File: src/rtl/clk_div_pkg.sv
// Shared types and constants for the multi-channel clock/tick generator.
package clk_div_pkg;

    localparam int W_DEF        = 32;
    localparam int RST_DIV_DEF  = 100000;
    localparam int RST_HIGH_DEF = 50000;

    typedef struct packed {
        logic [W_DEF-1:0] div;
        logic [W_DEF-1:0] high;
    } cfg_t;

    function automatic int ch_w(input int n);
        return (n > 1) ? $clog2(n) : 1;
    endfunction

endpackage

File: src/rtl/clk_div_channel.sv
// One divider channel: counter, active/pending config and output flops.
module clk_div_channel
    import clk_div_pkg::*;
#(
    parameter int W        = W_DEF,
    parameter int RST_DIV  = RST_DIV_DEF,
    parameter int RST_HIGH = RST_HIGH_DEF
) (
    input  logic         clk,
    input  logic         rst,
    input  logic         en,
    input  logic         sync,
    input  logic         wr,
    input  logic [W-1:0] wr_div,
    input  logic [W-1:0] wr_high,
    output logic         clk_out,
    output logic         tick,
    output logic         pend
);

    typedef struct packed {
        logic [W-1:0] div;
        logic [W-1:0] high;
    } ch_cfg_t;

    ch_cfg_t      act, act_n, pnd, pnd_n;
    logic         pend_n;
    logic         run;
    logic [W-1:0] cnt, cnt_n;
    logic         wrap, restart;

    // Wrap test against the registered period only.
    assign wrap    = run && ((cnt + W'(1)) == act.div);
    assign restart = en && (sync || wrap);

    always_comb begin
        act_n  = act;
        pnd_n  = pnd;
        pend_n = pend;
        cnt_n  = '0;
        if (wr && (!en || restart)) begin
            act_n  = '{div: wr_div, high: wr_high};
            pend_n = 1'b0;
        end else if (wr) begin
            pnd_n  = '{div: wr_div, high: wr_high};
            pend_n = 1'b1;
        end else if (restart && pend) begin
            act_n  = pnd;
            pend_n = 1'b0;
        end
        if (en && run && !restart) begin
            cnt_n = cnt + W'(1);
        end
    end

    always_ff @(posedge clk or posedge rst) begin
        if (rst) begin
            act     <= '{div: W'(RST_DIV), high: W'(RST_HIGH)};
            pnd     <= '{div: W'(RST_DIV), high: W'(RST_HIGH)};
            pend    <= 1'b0;
            run     <= 1'b0;
            cnt     <= '0;
            clk_out <= 1'b0;
            tick    <= 1'b0;
        end else begin
            act     <= act_n;
            pnd     <= pnd_n;
            pend    <= pend_n;
            run     <= en;
            cnt     <= cnt_n;
            clk_out <= en && (cnt_n < act_n.high);
            tick    <= en && ((cnt_n + W'(1)) == act_n.div);
        end
    end

endmodule

File: src/rtl/clk_div_multi.sv
// Multi-channel programmable clock/tick generator with glitch-free
// ratio updates and a shared phase-align input.
module clk_div_multi
    import clk_div_pkg::*;
#(
    parameter int CH       = 4,
    parameter int W        = W_DEF,
    parameter int RST_DIV  = RST_DIV_DEF,
    parameter int RST_HIGH = RST_HIGH_DEF
) (
    input  logic                 clk,
    input  logic                 rst,
    input  logic [CH-1:0]        en,
    input  logic                 sync,
    input  logic                 wr_en,
    input  logic [ch_w(CH)-1:0]  wr_ch,
    input  logic [W-1:0]         wr_div,
    input  logic [W-1:0]         wr_high,
    output logic                 wr_err,
    output logic [CH-1:0]        clk_out,
    output logic [CH-1:0]        tick,
    output logic [CH-1:0]        pend
);

    localparam int CW = ch_w(CH);

    logic ch_ok, div_ok, wr_ok;

    // Extra bit so a power-of-two CH compares without overflow.
    assign ch_ok  = {1'b0, wr_ch} < (CW + 1)'(CH);
    assign div_ok = wr_div >= W'(2);
    assign wr_ok  = wr_en && ch_ok && div_ok;

    always_ff @(posedge clk or posedge rst) begin
        if (rst) begin
            wr_err <= 1'b0;
        end else begin
            wr_err <= wr_en && !wr_ok;
        end
    end

    for (genvar i = 0; i < CH; i++) begin : g_ch
        clk_div_channel #(
            .W        (W),
            .RST_DIV  (RST_DIV),
            .RST_HIGH (RST_HIGH)
        ) u_ch (
            .clk     (clk),
            .rst     (rst),
            .en      (en[i]),
            .sync    (sync),
            .wr      (wr_ok && (wr_ch == CW'(i))),
            .wr_div  (wr_div),
            .wr_high (wr_high),
            .clk_out (clk_out[i]),
            .tick    (tick[i]),
            .pend    (pend[i])
        );
    end

endmodule

File: config.mk
export PLATFORM = asap7
export DESIGN_NAME = clk_div_multi
export DESIGN_NICKNAME = d
export VERILOG_FILES = /design/src/rtl/clk_div_pkg.sv /design/src/rtl/clk_div_channel.sv /design/src/rtl/clk_div_multi.sv
export SDC_FILE = /design/constraint.sdc
export NUM_CORES = 2
export LEC_CHECK = 0
export ABC_AREA = 1
export BUFFER_PORTS_ARGS = -buffer_cell BUFx2_ASAP7_75t_R
export CAP_MARGIN = 20
export CELL_PAD_IN_SITES_DETAIL_PLACEMENT = 1
export CELL_PAD_IN_SITES_GLOBAL_PLACEMENT = 2
export CORE_ASPECT_RATIO = 1.4
export CORE_MARGIN = 1
export CORE_UTILIZATION = 30
export CORNER = BC
export DETAILED_ROUTE_END_ITERATION = 8
export HOLD_SLACK_MARGIN = 8.0
export PLACE_DENSITY = 0.62
export SYNTH_ARGS = -nofsm -noshare
export SYNTH_HDL_FRONTEND = slang
export SYNTH_SLANG_ARGS = --single-unit
File: constraint.sdc
# times in ps, capacitances in fF
create_clock -name clk -period 2480 [get_ports clk]
set_input_delay 372 -clock clk [delete_from_list [all_inputs] [get_ports clk]]
set_output_delay 372 -clock clk [all_outputs]
set_load 5 [all_outputs]
Yosys cells after proc, flatten, opt, wreduce, memory -nomap -nowiden. Index checks and enable logic that the tools add are counted.

Input bits: 74. Register bits: 657. Word-level logic and storage cells: 157. Output and inout bits: 13.

Reduce and logical (&&, ||, !) cells: 64. Add/subtract/negate cells: 8. Order comparisons: 5. Muxes and demuxes: 28. Bitwise gates (word level): 4. Eq/ne operators: 11.

Operators by type and width (number): 64-bit 2-to-1 mux (12); 32-bit by 1-bit adder with 32-bit output, second input constant (8); 32-bit equality test (8); 32-bit less-than comparator (4); 32-bit 2-to-1 mux (4); 1-bit logical AND (38); 32-bit by 2-bit >= comparator with 1-bit output, second input constant (1); 1-bit 2-to-1 mux (12); 3-bit nonzero test (4); 1-bit logical NOT (9); 1-bit logical OR (8); 2-bit AND reduction (4); 2-bit equality test, second input constant (2); 1-bit inverter (4); 2-bit by 1-bit equality test with 1-bit output, second input constant (1); 2-bit logical NOT (1).

Logic depth before layout (Yosys ltp).
Depth after elaboration: 11. Mapped depth: 32. Mapped depth without buffers: 30.

Hierarchy. Synthesis repeated with hierarchy kept, for this count alone.

Cells, all modules: 5992. Area total of the unflattened synthesis: 775.991 um2.

By module, submodules not included: clk_div_channel (g_ch[1].u_ch ...) (times used 3, cells an instance 1495, seq. area each 62.169 um2, area each 194.585 um2); clk_div_channel (g_ch[0].u_ch) (times used 1, cells an instance 1460, seq. area each 62.169 um2, area each 188.009 um2); clk_div_multi (times used 1, cells an instance 47, seq. area each 0.379 um2, area each 4.228 um2).

Worst setup path after synthesis. OpenSTA, ideal clock, no wires.

Path kind: input to register. Start: input port wr_div[21]. End: register g_ch[2].u_ch.clk_out. Path slack: 1712.7 ps. Setup time: 15.0 ps. Cell stages on the path: 20. Data arrival time: 752.3 ps. Buffers on the path: 3. Cell sequence: INVx1 -> AND4x1 -> AND5x1 -> NAND2x1 -> OAI21x1 -> NOR2x1 -> NAND2x1 -> INVx1 -> NOR2x1 -> BUFx2 -> BUFx2 -> BUFx2 -> NAND2x1 -> AO22x1 -> NAND2x1 -> MAJx2 -> OAI21x1 -> AOI21x1 -> OAI21x1 -> AOI21x1.

Cells in the longest elaborated chain, start to end: 7.

RTL lines: start, declared (RTL line clk_div_multi.sv:17) `input logic [W-1:0] wr_div,`; 32-bit by 2-bit >= comparator with 1-bit output * (RTL line clk_div_multi.sv:31) `assign div_ok = wr_div >= W'(2);`; 1-bit logical AND * (RTL line clk_div_multi.sv:32) `assign wr_ok = wr_en && ch_ok && div_ok;`; 1-bit logical AND * (RTL line clk_div_multi.sv:52) `.wr (wr_ok && (wr_ch == CW'(i))),`; 64-bit 2-to-1 mux or 1-bit logical AND (tied branches) (RTL line clk_div_channel.sv:44, clk_div_channel.sv:41); 64-bit 2-to-1 mux * (RTL line clk_div_channel.sv:41) `if (wr && (!en || restart)) begin`; 32-bit less-than comparator * (RTL line clk_div_channel.sv:71) `clk_out <= en && (cnt_n < act_n.high);`; 1-bit logical AND * (RTL line clk_div_channel.sv:71); end signal, assigned (RTL line clk_div_channel.sv:71); end, declared (RTL line clk_div_channel.sv:16) `output logic clk_out,`.

Every way passes the cells marked *; elsewhere a longest branch is shown, timed or not. A chain may end at the register's enable or synchronous reset.

==> flow_summary.json <==
{
  "synth.avg_cell_area_um2": 0.129,
  "fin_nets": 6181,
  "timing_worst_setup_path_type": "in -> reg",
  "crit_path_frequent_cell": "NAND2x1_ASAP7_75t_R",
  "h-tree-depth": 2,
  "cts_hold_repair.buffers": 0,
  "finalWeightedCongestion": 0.578,
  "globalRouteOverflowTotal": 0,
  "finalMaxSlewViolations": 5,
  "rsz0062_at_grt": "false",
  "synth.area.top_cells": "DFFASRHQNx1_ASAP7_75t_R, NOR2x1_ASAP7_75t_R, NAND2x1_ASAP7_75t_R",
  "cts-root-to-sink-buffers": 3,
  "grt_first_pass_wirelength_mm": 31.3,
  "fin_setup_tns_ps": 0,
  "worst_ep_arrival_time_ps": 972,
  "totalWireLength_mm": 22.6,
  "synth_async_sr_flop_share_pct": 100,
  "cap_violations": 0,
  "power.share.switching_pct": 34.4,
  "seq_power_share_pct": 35.8,
  "drt_pre_antenna_iters": 4,
  "drcViolationCount": 0,
  "fmaxAchievable_ghz": 1.09,
  "post-cts-setup-buffer-count": 0,
  "path_max_fanout": 62,
  "cts.clk_slew.worst_paths_ps": 17,
  "combPwrFrac_pct": 34.5,
  "irDropWorstVdd_mv": 0.693,
  "final_hold_viol_count": 0,
  "critPathSlowestCell": "INVx2_ASAP7_75t_R",
  "cts_tree": "done",
  "top_level_ports": 87,
  "detailed_place_hpwl_mm": 17.4,
  "cts_made_buffers": 38,
  "antenna_left": 0,
  "skew_ps": 10.2,
  "synth_sequential_area_ratio_pct": 34.8,
  "power.density_cell_area_nw_per_um2": 1730,
  "crit_family": "buffers and inverters",
  "timing.critical_path.from_type": "primary input",
  "number_of_global_route_vias_before_repair": 44200,
  "drt_first_iter_violations": 663,
  "start_util_pct": 30.2,
  "worst_pin_slew_ps": 321,
  "core_area_um2": 2370,
  "violations": "slew limit",
  "core.rowCount": 213,
  "synth_to_layout_area_growth_pct": 8.13,
  "clock_power_share_pct": 29.7,
  "leakage_uw": 0.388,
  "worst-endpoint-required_ps": 2533,
  "setup_viol": 0,
  "yosysWarningCount": 1,
  "placement.cell_area_um2": 752,
  "worstPathCellList": "BUFx2 -> INVx1 -> AND4x1 -> AND5x1 -> NAND2x1 -> OAI21x1 -> NOR2x1 -> NAND2x1 -> AND2x2 -> NAND2x2 -> BUFx3 -> INVx2 -> BUFx6f -> OA21x2 -> AOI21x1 -> XOR2x2 -> NAND2x1 -> NOR2x1 -> NAND2x1 -> NOR2x1 -> NAND2x1 -> NOR2x1 -> NAND2x1 -> NOR2x1",
  "gr-usage-all-layers_pct": 10.3,
  "timing.slew.headroom_pct": -0.371,
  "netlist.area_leader.share_pct": 34.8,
  "n_antenna_cell": 0,
  "time_the_worst_path_needs_with_i_o_delays_and_setup_ps": 919,
  "min-delay-path-class": "reg -> reg",
  "cts.sinks": 657,
  "clock_latency_ps": 76,
  "crit_path_end_kind": "flip-flop",
  "buffers_added_on_ports": 86,
  "die_x_um": 43.3,
  "power.net_switching_uw": 461,
  "post-route-period-util_pct": 37.1,
  "design_area_um2": 774,
  "post_synth_num_cell_types": 41,
  "via_count": 48800,
  "post_drt_wl_per_cell_um": 3.38,
  "ctsRootBufferMaster": "BUFx16f_ASAP7_75t_R",
  "status": "finished with violations",
  "netlist_area_um2": 715,
  "post_synth_inst_count": 5528,
  "fp.dieArea_um2": 2590,
  "dominant_register_cell_in_the_synthesized_netlist": "DFFASRHQNx1_ASAP7_75t_R",
  "grt_start_max_net_pins": 97,
  "synth_area_leader_cell": "DFFASRHQNx1_ASAP7_75t_R",
  "p_int_uw": 876,
  "synth_seq_cells": 657,
  "yosysMostFrequentCell": "NOR2x1_ASAP7_75t_R",
  "slowest_delay_ps": 84,
  "die_h_um": 59.8,
  "final_layout_size_suffix_gt1_share_pct": 18.1,
  "post_drt_via_cell_ratio": 7.31,
  "synth_commonest_cells": "NOR2x1_ASAP7_75t_R, NAND2x1_ASAP7_75t_R, INVx1_ASAP7_75t_R",
  "critPathBufInv": 5,
  "post_cts_resize_count": 0
}
==> metal layers <==
metal  vias to the layer above  wire length (um)  global-route usage (%)  share of wire (%)
M7                           -                 0                       0                  0
M6                           0                 3                       0              0.013
M5                           3               379                    1.27                1.7
M4                         146               771                    1.02                3.4
M3                        1348             12400                    23.9                 55
M2                       29400              9010                    23.2                 40
M1                       17800                 -                       -                  -
==> logic make-up (layout without fill, tap and decap cells) <==
family / Yosys count / count (layout) / share of synthesized area, %
AO/OA/AOI/OAI: 1115 / 1115 / 17.4
AND/OR/NAND/NOR: 2325 / 2325 / 31.3
adder cells (fa/ha/maj): 25 / 25 / 0.458
buffers and inverters: 1017 / 969 / 7.29
other: 1 / 657 / 0.00611
flip-flops: 657 / 657 / 34.8
XOR/XNOR: 388 / 388 / 8.71
==> registers in the layout, summed over array words and instances (netlist names) <==
signal	cells
g_ch.u_ch.act	256
g_ch.u_ch.pnd	256
g_ch.u_ch.cnt	128
g_ch.u_ch.clk_out	4
g_ch.u_ch.pend	4
g_ch.u_ch.run	4
g_ch.u_ch.tick	4
wr_err	1
==> worst paths after layout <==
path	from	end	slack, ps	cells past startpoint
min reg2reg	g_ch[2].u_ch.pnd[52]	g_ch[2].u_ch.act[52]	47	3
min	g_ch[2].u_ch.pnd[52]	g_ch[2].u_ch.act[52]	47	3
max reg2reg	g_ch[1].u_ch.cnt[0]	g_ch[1].u_ch.tick	1668	30
max in group asynchronous	rst	g_ch[2].u_ch.pnd[9]	1857	4
max	wr_div[20]	g_ch[1].u_ch.tick	1561	24
min in group asynchronous	rst	wr_err	310	2
==> worst min-delay path: cells and delay by family, from the launching register on <==
kind	cells	cell delay (ps)
DFF	1	38
buffers and inverters	1	8
AOI/OAI and AO/OA	1	9
and+or+nand+nor	1	10
==> final cells by class <==
type                            count  area [um2]
Timing Repair Buffer              121        10.4
Multi-Input combinational cell   3853         415
Fill cell                       13400        1600
Tie cell                          657        28.7
Clock buffer                       55        19.3
Clock inverter                     14        1.76
Inverter                          779        34.3
Sequential cell                   657         249
Tap cell                          533        15.5
==> placed cells by master, fill, tap and decap left out, types with 7 or more instances in the layout <==
master                   count
AO21x1_ASAP7_75t_R         286
OAI21x1_ASAP7_75t_R        222
AOI22x1_ASAP7_75t_R        114
NAND3x2_ASAP7_75t_R          8
BUFx24_ASAP7_75t_R          36
NOR2x2_ASAP7_75t_R          16
NAND3x1_ASAP7_75t_R        147
OAI22x1_ASAP7_75t_R         14
OA21x2_ASAP7_75t_R         181
INVx2_ASAP7_75t_R            9
INVx1_ASAP7_75t_R          768
OR4x1_ASAP7_75t_R           18
NAND2x2_ASAP7_75t_R         18
DFFASRHQNx1_ASAP7_75t_R    657
OR2x2_ASAP7_75t_R           53
NOR3x1_ASAP7_75t_R          71
AND4x1_ASAP7_75t_R          21
TIEHIx1_ASAP7_75t_R        657
BUFx3_ASAP7_75t_R           22
AND2x2_ASAP7_75t_R         157
MAJx2_ASAP7_75t_R           25
BUFx16f_ASAP7_75t_R          7
AOI21x1_ASAP7_75t_R        227
XNOR2x2_ASAP7_75t_R         49
XOR2x2_ASAP7_75t_R         335
NAND2x1_ASAP7_75t_R        808
NOR2x1_ASAP7_75t_R         923
OA22x2_ASAP7_75t_R          58
BUFx2_ASAP7_75t_R           93
BUFx6f_ASAP7_75t_R          11
AND3x1_ASAP7_75t_R          71
==> through the flow <==
stage | worst slack, ps | utilization (%) | total power [uW] | hold slack, ps | instances
after floorplan | 309 | - | 905 | 40.6 | 6184
after global placement | 1519 | 31.7 | 945 | 48.1 | 6598
after detailed placement | 1509 | 31.7 | 947 | 48.7 | 6598
after CTS | 1596 | 32.6 | 1350 | 45.3 | 6667
after global routing | 1559 | 32.7 | 1380 | 50.4 | 6669
final | 1561 | 32.7 | 1340 | 46.9 | 6669
==> power groups by stage <==
stage | registers [uW] | clock network [uW] | logic (uW)
CTS | 479 | 404 | 462
global placement | 487 | 0 | 458
global route | 482 | 416 | 481
detailed placement | 487 | 0 | 460
finish | 479 | 397 | 461
floorplan | 497 | 0 | 408
(Power assumes the default switching activity.)
